--- src/rtl/kurs_pkg.sv ---
// Shared types and constants for the BCD to excess-3 conversion scheduler.
// Holds the FSM state encoding and the code range limits.
package kurs_pkg;

    localparam int CODE_W = 4;

    localparam logic [CODE_W-1:0] XS3_OFFSET = 4'd3;
    localparam logic [CODE_W-1:0] BCD_MAX    = 4'd9;
    localparam logic [CODE_W-1:0] XS3_MIN    = 4'd3;
    localparam logic [CODE_W-1:0] XS3_MAX    = 4'd12;

    typedef enum logic [1:0] {
        IDLE  = 2'd0,
        GRANT = 2'd1,
        CONV  = 2'd2,
        OUT   = 2'd3
    } state_e;

endpackage

--- src/rtl/code_conv.sv ---
// Combinational BCD to excess-3 converter with input/output range flags.
// Shared by all requesters of the scheduler.
module code_conv
    import kurs_pkg::*;
(
    input  logic [CODE_W-1:0] code_i,
    output logic [CODE_W-1:0] code_o,
    output logic              in_bad_o,
    output logic              out_bad_o
);

    // Addition wraps naturally at the code width.
    assign code_o    = code_i + XS3_OFFSET;
    assign in_bad_o  = (code_i > BCD_MAX);
    assign out_bad_o = (code_o < XS3_MIN) || (code_o > XS3_MAX);

endmodule

--- src/rtl/code_conv_scheduler.sv ---
// Round-robin scheduler sharing one code converter among N_REQ requesters.
// Tracks a running up/down sum and a saturating error count of results.
module code_conv_scheduler
    import kurs_pkg::*;
#(
    parameter int N_REQ = 2,
    parameter int SUM_W = 4,
    parameter int ERR_W = 8
) (
    input  logic                  clk,
    input  logic                  rst_n,
    input  logic [N_REQ-1:0]      req_valid,
    input  logic [4*N_REQ-1:0]    req_code,
    output logic [N_REQ-1:0]      req_ready,
    output logic                  res_valid,
    input  logic                  res_ready,
    output logic [CODE_W-1:0]     res_code,
    output logic [1:0]            res_src,
    output logic                  res_err,
    output logic [SUM_W-1:0]      sum,
    output logic [ERR_W-1:0]      err_cnt
);

    state_e              state_q;
    logic [1:0]          last_q;
    logic [1:0]          sel_q;
    logic [CODE_W-1:0]   code_q;
    logic [N_REQ-1:0]    ready_q;
    logic                res_valid_q;
    logic [CODE_W-1:0]   res_code_q;
    logic [1:0]          res_src_q;
    logic                res_err_q;
    logic [SUM_W-1:0]    sum_q;
    logic [ERR_W-1:0]    err_q;

    logic [3:0]          valid_pad;
    logic [15:0]         code_pad;
    logic                any_v;
    logic [1:0]          sel_d;
    logic                found;
    logic [2:0]          cand;
    logic [N_REQ-1:0]    grant_oh;
    logic [CODE_W-1:0]   conv_code;
    logic                conv_in_bad;
    logic                conv_out_bad;
    logic [SUM_W-1:0]    sum_d;
    logic [ERR_W-1:0]    err_d;

    assign valid_pad = 4'(req_valid);
    assign code_pad  = 16'(req_code);
    assign any_v     = |req_valid;

    // Search starts one past the last granted requester.
    always_comb begin
        sel_d = last_q;
        found = 1'b0;
        cand  = '0;
        for (int k = 1; k <= N_REQ; k++) begin
            cand = {1'b0, last_q} + 3'(k);
            if (cand >= 3'(N_REQ)) begin
                cand = cand - 3'(N_REQ);
            end
            if (!found && valid_pad[cand[1:0]]) begin
                found = 1'b1;
                sel_d = cand[1:0];
            end
        end
    end

    always_comb begin
        grant_oh = '0;
        for (int i = 0; i < N_REQ; i++) begin
            grant_oh[i] = (sel_d == 2'(i));
        end
    end

    code_conv u_conv (
        .code_i    (code_q),
        .code_o    (conv_code),
        .in_bad_o  (conv_in_bad),
        .out_bad_o (conv_out_bad)
    );

    // Only clean, non-zero results move the sum; odd codes count down.
    always_comb begin
        sum_d = sum_q;
        if (!res_err_q && (res_code_q != '0)) begin
            if (res_code_q[0]) begin
                sum_d = sum_q - SUM_W'(1);
            end else begin
                sum_d = sum_q + SUM_W'(1);
            end
        end
    end

    always_comb begin
        err_d = err_q;
        if (res_err_q && (err_q != '1)) begin
            err_d = err_q + ERR_W'(1);
        end
    end

    always_ff @(posedge clk or negedge rst_n) begin
        if (!rst_n) begin
            state_q     <= IDLE;
            last_q      <= 2'(N_REQ - 1);
            sel_q       <= '0;
            code_q      <= '0;
            ready_q     <= '0;
            res_valid_q <= 1'b0;
            res_code_q  <= '0;
            res_src_q   <= '0;
            res_err_q   <= 1'b0;
            sum_q       <= '0;
            err_q       <= '0;
        end else begin
            unique case (state_q)
                IDLE: begin
                    if (any_v) begin
                        state_q <= GRANT;
                        sel_q   <= sel_d;
                        ready_q <= grant_oh;
                    end
                end
                GRANT: begin
                    ready_q <= '0;
                    if (valid_pad[sel_q]) begin
                        code_q  <= code_pad[{sel_q, 2'b00} +: 4];
                        last_q  <= sel_q;
                        state_q <= CONV;
                    end else begin
                        state_q <= IDLE;
                    end
                end
                CONV: begin
                    res_code_q  <= conv_code;
                    res_err_q   <= conv_in_bad | conv_out_bad;
                    res_src_q   <= sel_q;
                    res_valid_q <= 1'b1;
                    state_q     <= OUT;
                end
                OUT: begin
                    if (res_ready) begin
                        res_valid_q <= 1'b0;
                        sum_q       <= sum_d;
                        err_q       <= err_d;
                        if (any_v) begin
                            state_q <= GRANT;
                            sel_q   <= sel_d;
                            ready_q <= grant_oh;
                        end else begin
                            state_q <= IDLE;
                        end
                    end
                end
                default: begin
                    state_q <= IDLE;
                end
            endcase
        end
    end

    assign req_ready = ready_q;
    assign res_valid = res_valid_q;
    assign res_code  = res_code_q;
    assign res_src   = res_src_q;
    assign res_err   = res_err_q;
    assign sum       = sum_q;
    assign err_cnt   = err_q;

endmodule

--- config.mk ---
export PLATFORM = asap7
export DESIGN_NAME = code_conv_scheduler
export DESIGN_NICKNAME = d
export VERILOG_FILES = /design/src/rtl/kurs_pkg.sv /design/src/rtl/code_conv.sv /design/src/rtl/code_conv_scheduler.sv
export SDC_FILE = /design/constraint.sdc
export NUM_CORES = 1
export LEC_CHECK = 0
export ABC_AREA = 1
export BUFFER_PORTS_ARGS = -buffer_cell BUFx4_ASAP7_75t_R
export CORE_ASPECT_RATIO = 0.7
export CORE_MARGIN = 1.2
export CORE_UTILIZATION = 35
export CORNER = TC
export CTS_BUF_LIST = BUFx8_ASAP7_75t_R
export DETAILED_ROUTE_END_ITERATION = 12
export GPL_TIMING_DRIVEN = 0
export PLACE_DENSITY_LB_ADDON = 0.3
export SLEW_MARGIN = 10
export SYNTH_ARGS = -nofsm -noshare
export SYNTH_HDL_FRONTEND = slang
export SYNTH_SLANG_ARGS = --single-unit
--- constraint.sdc ---
# times in ps, capacitances in fF
create_clock -name clk -period 347 [get_ports clk]
set_input_delay 0 -clock clk [delete_from_list [all_inputs] [get_ports clk]]
set_output_delay 0 -clock clk [all_outputs]
set_load 1 [all_outputs]
==> results of run 1 <==
==> path summary, 6_finish.rpt <==
kind / end / startpoint
max in group asynchronous: last_q[0] / rst_n
hold reg to reg: sel_q[1] / sel_q[1]
min in group asynchronous: err_cnt[3] / rst_n
setup reg to reg: code_q[1] / state_q[0]
setup / recovery: code_q[1] / state_q[0]
hold / removal: code_q[3] / req_valid[0]
==> registers in the layout, summed over array words and instances (netlist names) <==
signal,cells
err_cnt,8
code_q,4
res_code,4
sum,4
last_q,2
req_ready,2
res_src,2
sel_q,2
state_q,2
res_err,1
res_valid,1
==> Yosys cell counts (2+ instances only) <==
| cell | instances | share of area [%] |
|---|---|---|
| INVx1 | 35 | 5.6 |
| DFFASRHQNx1 | 32 | 45 |
| NAND2x1 | 21 | 6.8 |
| NOR2x1 | 21 | 6.8 |
| OAI21x1 | 16 | 6.9 |
| AO21x1 | 14 | 4.5 |
| AND2x2 | 8 | 2.6 |
| AOI21x1 | 7 | 3.0 |
| XOR2x2 | 7 | 4.1 |
| OA21x2 | 4 | 1.5 |
| NOR2x2 | 3 | 1.6 |
| BUFx2 | 2 | 0.54 |
| BUFx6f | 2 | 1.1 |
| INVx2 | 2 | 0.43 |
| NAND3x1 | 2 | 1.2 |
| XNOR2x2 | 2 | 1.2 |
==> critical path, cell delays in order (launching register included) <==
cell	delay, ps
DFFASRHQNx1	68
INVx1	26
NAND2x1	27
NOR2x1	21
NAND2x1	23
BUFx6f	27
NAND2x1	13
OAI21x1	9
==> metal layers <==
metal  vias to the layer above  global-route usage [%]  part of all wire (%)  routed length (µm)
M5                           0                    1.52                   3.1                  14
M4                          17                    2.26                   7.4                  34
M2                         999                    11.9                    46                 209
M7                           -                       0                     0                   0
M3                          64                    8.56                    44                 200
M1                         720                       -                     -                   -
M6                           0                       0                     0                   0
==> cell type report <==
class	instances	area, µm²
inverter	38	1.72
sequential	32	12.1
timing repair buffer	47	4.42
clock buffer	7	1.22
fill	384	37.9
multi-input combinational	117	12.8
tap	52	1.52
buffer	4	0.437
tie	32	1.40
==> placed cells by master, fill, tap and decap left out, types with 2 or more instances in the layout <==
master,count
AND2x2,8
AO21x1,14
AOI21x1,7
BUFx2,15
BUFx4,34
BUFx6f,2
BUFx8,7
DFFASRHQNx1,32
INVx1,35
INVx2,2
NAND2x1,21
NAND3x1,2
NOR2x1,21
NOR2x2,3
OA21x2,4
OAI21x1,16
TIEHIx1,32
XNOR2x2,2
XOR2x2,7
==> stage by stage <==
step	total power [mW]	utilization, %	std cells	worst slack (ps)
floorplan	0.424	-	223	124
global route	0.637	48.4	329	98.4
finish	0.607	48.4	329	112
CTS	0.614	48.4	329	111
global placement	0.497	45.5	309	110
detailed placement	0.500	45.5	309	108
==> cells by family after synthesis <==
logic type | after synthesis | synth area share (%)
and+or+nand+nor | 62 | 22.9
AOI/OAI and AO/OA | 44 | 17.5
buffers and inverters | 42 | 7.96
DFF | 32 | 44.8
xor gates and xnor gates | 10 | 5.97
adders and majority gates | 1 | 0.753
other | 1 | 0.161
==> power groups by stage <==
stage	Sequential, mW	Clock, mW	Combinational (mW)
finish	0.206	0.106	0.296
detailed placement	0.209	0	0.292
CTS	0.207	0.108	0.300
global route	0.210	0.112	0.316
floorplan	0.203	0	0.221
global placement	0.208	0	0.289
==> results.yml, run 1 <==
status:
  status: "complete, no violations"
routing:
  routed_wl_um: 458
  routedWlPerCell_um: 1.39
  ant_nets: 0
  first_pass_iters: 2
  drc: 0
  dr.first_iter.drc_count: 49
  vias_per_cell: 5.47
  vias: 1800
die:
  io_pins: 35
  die_width_um: 12.9
  die_area_um2: 126
  start_util_pct: 36.9
  num_rows: 26
  core_um2: 73.5
  die_h_um: 9.76
grt:
  grt_max_degree: 33
  grt_overflow_total: 0
  grt_pass1_vias: 1765
  grt_util_all_layers_pct: 4.92
  grt_pass1_wl_um: 803
setup_path:
  crit_required_ps: 375
  reg2reg_setup_slack_ps: 112
  arrival_ps: 263
  crit_path_end_kind: "flip-flop"
  r2r_cells: 7
  path_class: "flip-flop to flip-flop"
  path_max_fanout: 10
  critPathLaunchType: "flip-flop"
timing:
  slew_headroom_pct: 52.7
  fin_hold_ws_ps: 7.94
  hold_viol: 0
  tightest_slew_ps: 151
  fin_setup_tns_ps: 0
  fin_crit_ps: 235
  setup_viol: 0
  maxSlewViolCount: 0
  fin_skew_ps: 1.75
  max_freq_mhz: 4260
  period_share_pct: 67.7
  rsz0062_at_grt: "no"
pwr:
  swShare_pct: 37.4
  seqPwrFrac_pct: 33.9
  p_leak_nw: 25.5
  power.internal_mw: 0.380
  peakVddDrop_mv: 6.56
  power_switching_mw: 0.227
  power-per-cell-area_mw_per_mm2: 17000
  power_frac_clock_pct: 17.5
  combPwrFrac_pct: 48.7
layout:
  nets: 291
  area_delta_synth_final_pct: 31.4
  final_area_um2: 35.6
  drive_above_1_share_pct: 32.1
  n_antenna_cell: 0
clock_network:
  cts-root-buf: "BUFx8"
  h-tree-depth: 2
  cts_hold_buf: 13
  cts_made_buffers: 5
  cts_resized: 0
  cts.sinks: 32
  clk_pin_slew_ps: 14
  clockBufferDepth: 2
  cts_tree: "built"
  cts_setup_buffers: 0
  clk_latency_ps: 46
synth:
  netlist_instances: 192
  ys_types: 30
  ys_seq_area_share_pct: 44.8
  synth-seq-cells: 32
  avgSynthCellArea_um2: 0.141
  async_flop_share_pct: 100
  syn_area_um2: 27.1
  synth_flop_cell: "DFFASRHQNx1"
  yosysWarnings: 1
placed_design:
  portBuffers: 34
  dpl.hpwl_um: 353
  place_congestion: 0.501
  dpl_cell_area_um2: 33.4
worst_hold_path:
  hp-class: "input port to flip-flop"
  holdPathStages: 5
run:
  maxCapViolCount: 0
(Power assumes the default switching activity.)
==> run 2, diff against run 1 <==
Clock period 347 ps to 205 ps, I/O delays scaled along.
==> results.yml, run 2 (same netlist as run 1, synthesis figures left out) <==
layout:
  drive_above_1_share_pct: 42.6
  largest_register_ffs: 8
  final_area_um2: 39.5
  utilization_pct: 53.6
  area_delta_synth_final_pct: 45.6
  n_antenna_cell: 0
  nets: 325
  layout_common_cells: "INVx1, BUFx4, DFFASRHQNx1, TIEHIx1, BUFx3"
  fillCellCount: 385
routing:
  routed_wl_um: 472
  drc: 0
  dr.first_iter.drc_count: 52
  vias_per_cell: 5.23
  first_pass_iters: 2
  vias: 1904
  ant_nets: 0
  routedWlPerCell_um: 1.30
clock_network:
  clk_latency_ps: 47
  cts-root-buf: "BUFx8"
  cts.sinks: 32
  clockBufferDepth: 2
  clk_pin_slew_ps: 14
  h-tree-depth: 2
  cts_tree: "built"
  cts_made_buffers: 5
placed_design:
  place_congestion: 0.507
  dpl_cell_area_um2: 33.6
  dpl.hpwl_um: 340
  portBuffers: 34
timing:
  max_freq_mhz: 4680
  fin_crit_ps: 214
  fin_hold_ws_ps: 0.966
  rsz0062_at_grt: "yes"
  fin_skew_ps: 2.52
  slew_headroom_pct: 50.7
  hold_viol: 0
  maxSlewViolCount: 0
  period_share_pct: 104
  setup_viol: 16
  fin_setup_tns_ps: -84.1
  tightest_slew_ps: 158
  layout_setup_ws_ps: -8.55
setup_path:
  path_max_fanout: 5
  critPathLaunchType: "flip-flop"
  crit_required_ps: 235
  arrival_ps: 243
  crit_path_end_kind: "flip-flop"
  path_class: "flip-flop to flip-flop"
grt:
  grt_pass1_wl_um: 815
  grt_max_degree: 33
  grt_util_all_layers_pct: 4.90
  grt_pass1_vias: 1845
  grt_overflow_total: 0
die:
  die_area_um2: 126
  num_rows: 26
  core_um2: 73.5
  die_width_um: 12.9
  start_util_pct: 36.9
  die_h_um: 9.76
  io_pins: 35
pwr:
  peakVddDrop_mv: 10.7
  p_leak_nw: 31.9
  power-per-cell-area_mw_per_mm2: 29100
  total_power_mw: 1.15
status:
  violations: "negative setup slack"
  status: "finished, violations left"
worst_hold_path:
  hp-class: "input port to flip-flop"
run:
  maxCapViolCount: 0
==> run 2: cell types whose count changed in the layout (fill, tap and decap cells not counted), sizes merged <==
cell,delta
BUF,+32
INV,+3
==> run 2: worst paths after layout <==
path / start / endpoint / slack (ps) / cells past startpoint
worst min register to register: err_cnt[7] / err_cnt[7] / 56 / 1
max in group asynchronous: rst_n / last_q[0] / 117 / 3
worst min-delay path: req_code[5] / code_q[1] / 1 / 4
min in group asynchronous: rst_n / err_cnt[2] / 9 / 3
worst max register to register: err_cnt[0] / err_cnt[3] / -9 / 7
worst max-delay path: err_cnt[0] / err_cnt[3] / -9 / 7
==> run 2: timing repair <==
item,4_1_cts,5_1_grt
setup endpoints to repair,24,24
pin swaps,15,10
gates cloned,1,0
resized for setup,16,2
setup buffers,25,6
hold endpoints to repair,38,0
hold buffers,15,0
==> run 2: layout make-up <==
type / count / area, µm² / area share, %
multi-input cells: 117 / 13.3 / 33.6
flip-flops and latches: 32 / 12.1 / 30.7
repair buffers: 81 / 7.83 / 19.8
inverters: 38 / 1.75 / 4.43
well taps: 52 / 1.52 / 3.84
tie cells: 32 / 1.40 / 3.55
clock buffers: 5 / 0.875 / 2.22
plain buffers: 4 / 0.525 / 1.33
clock inverters: 3 / 0.175 / 0.443
==> run 2: per-stage QoR <==
stage                     cells  worst slack [ps]
after CTS                   358             -9.11
after global routing        364             -17.6
final                       364             -8.55
after global placement      309             -26.6
after detailed placement    309             -28.6
after floorplan             223             -15.3
==> run 2: per-layer routing <==
metal	global-route usage [%]	vias to the layer above	routed length, µm
M4	2.20	17	40
M5	1.68	0	13
M3	8.37	79	203
M2	11.9	1017	214
M7	0	-	0
M6	0	0	0
M1	-	791	-
==> run 2: where the power goes <==
| part | internal, mW | total [mW] | switching [mW] |
|---|---|---|---|
| Combinational | 0.369 | 0.662 | 0.293 |
| Sequential | 0.268 | 0.332 | 0.0644 |
| Clock | 0.0869 | 0.156 | 0.0690 |
| Total | 0.723 | 1.15 | 0.427 |
==> run 2: critical path, stage by stage, from the launching register on <==
cell and delay, ps:
DFFASRHQNx1 69, NOR2x2 22, NAND2x2 19, NOR2x2 13, AOI21x1 21, BUFx3 30
NAND2x1 13, OAI21x1 8
==> run 3, diff against run 2 <==
Settings changed: PLACE_DENSITY from default to 0.69, PLACE_DENSITY_LB_ADDON 0.3 to default.
==> results.yml, run 3 (same netlist as run 1, synthesis figures left out) <==
placed_design:
  place_congestion: 0.510
  dp_slack_ps: -28.4
  dpl.hpwl_um: 342
  portBuffers: 34
  dp.cells: 309
grt:
  grt_overflow_total: 0
  grt_max_degree: 33
  grt_pass1_wl_um: 825
  grt_pass1_vias: 1814
  grt_util_all_layers_pct: 4.99
setup_path:
  path_max_fanout: 5
  arrival_ps: 245
  crit_required_ps: 235
  path_class: "flip-flop to flip-flop"
  critPathLaunchType: "flip-flop"
  crit_path_end_kind: "flip-flop"
clock_network:
  cts-root-buf: "BUFx8"
  cts.sinks: 32
  clk_latency_ps: 47
  h-tree-depth: 2
  clockBufferDepth: 2
  clk_pin_slew_ps: 14
  cts_tree: "built"
  cts_made_buffers: 5
timing:
  slew_headroom_pct: 51.9
  setup_viol: 23
  fin_hold_ws_ps: -0.00547
  maxSlewViolCount: 0
  max_freq_mhz: 4650
  fin_crit_ps: 215
  layout_setup_ws_ps: -9.95
  tightest_slew_ps: 154
  fin_skew_ps: 1.72
  rsz0062_at_grt: "yes"
  hold_viol: 1
  period_share_pct: 105
pwr:
  power-per-cell-area_mw_per_mm2: 29500
  swShare_pct: 37.3
  power_frac_clock_pct: 14.5
  combPwrFrac_pct: 56.6
  power_switching_mw: 0.436
  p_leak_nw: 31.6
  seqPwrFrac_pct: 28.9
  power.internal_mw: 0.731
  peakVddDrop_mv: 10.8
layout:
  nets: 324
  layoutNonFillerInstCount: 363
  final_common_cell: "BUFx4"
  drive_above_1_share_pct: 44.7
  layout_common_cells: "BUFx4, INVx1, DFFASRHQNx1, TIEHIx1, BUFx3"
  largest_register_ffs: 8
  area_delta_synth_final_pct: 46.0
  utilization_pct: 53.8
  n_antenna_cell: 0
die:
  num_rows: 26
  die_h_um: 9.76
  die_width_um: 12.9
  die_area_um2: 126
  io_pins: 35
  start_util_pct: 36.9
  core_um2: 73.5
routing:
  first_pass_iters: 2
  drc: 0
  ant_nets: 0
  wl_m4_um: 39
  vias: 1909
  vias_per_cell: 5.26
  wl_m2_um: 217
  routedWlPerCell_um: 1.35
  routed_wl_um: 491
  dr.first_iter.drc_count: 34
  wl_m3_um: 225
  routed.top_layer: "M5"
worst_hold_path:
  hp-class: "input port to flip-flop"
run:
  maxCapViolCount: 0
status:
  status: "finished, violations left"
  violations: "negative hold slack, negative setup slack"
## run 3: routing by layer
metal	global-route usage [%]	up-vias
M4	2.39	18
M7	0	-
M6	0	0
M5	1.16	0
M2	12.2	1033
M3	8.80	70
M1	-	788
## run 3: worst paths after layout
kind | endpoint | slack, ps | from | depth (start not counted)
max | err_cnt[4] | -10 | err_cnt[0] | 7
min | code_q[3] | -0.005 | req_code[7] | 4
max reg2reg | err_cnt[4] | -10 | err_cnt[0] | 7
min reg2reg | err_cnt[7] | 55 | err_cnt[7] | 1
max in group asynchronous | last_q[0] | 116 | rst_n | 3
min in group asynchronous | err_cnt[2] | 11 | rst_n | 3
## run 3: cell type report
cell class	instances	area [µm²]
buffer	4	0.525
clock buffer	6	1.05
clock inverter	2	0.117
fill	390	34.0
inverter	38	1.75
multi-input combinational	117	13.6
sequential	32	12.1
tap	52	1.52
tie	32	1.40
timing repair buffer	80	7.48
## run 3: per-stage QoR
stage          hold slack (ps)  total power [mW]  cell area (µm²)  setup TNS (ps)
2_1_floorplan            -26.7             0.723             28.6            -148
3_3_place_gp              17.3             0.845             33.6            -360
3_5_place_dp              19.2             0.849             33.6            -404
4_1_cts                  0.257              1.11             38.2            -133
5_1_grt                   1.18              1.22             39.6            -344
6_report              -0.00547              1.17             39.6            -124
## run 3: worst max-delay path, stage by stage (launching register included)
cell and delay [ps]:
DFFASRHQNx1 70, NOR2x2 22, NAND2x2 19, NOR2x2 13, AOI21x1 20, BUFx3 31, NAND2x1 13, OAI21x1 8
## run 3: power by group through the flow
stage / clock network [mW] / registers [mW] / logic, mW
2_1_floorplan: 0 / 0.344 / 0.378
3_3_place_gp: 0 / 0.353 / 0.492
3_5_place_dp: 0 / 0.353 / 0.496
4_1_cts: 0.171 / 0.337 / 0.602
5_1_grt: 0.178 / 0.344 / 0.697
6_report: 0.169 / 0.337 / 0.661
## run 3: repair_timing
action | CTS | global route
gates resized for setup | 14 | 7
hold buffers | 13 | 0
setup buffers | 20 | 10
gates cloned | 2 | 1
setup endpoints to repair | 24 | 28
endpoints found under the hold margin | 38 | 0
pin swaps | 12 | 11
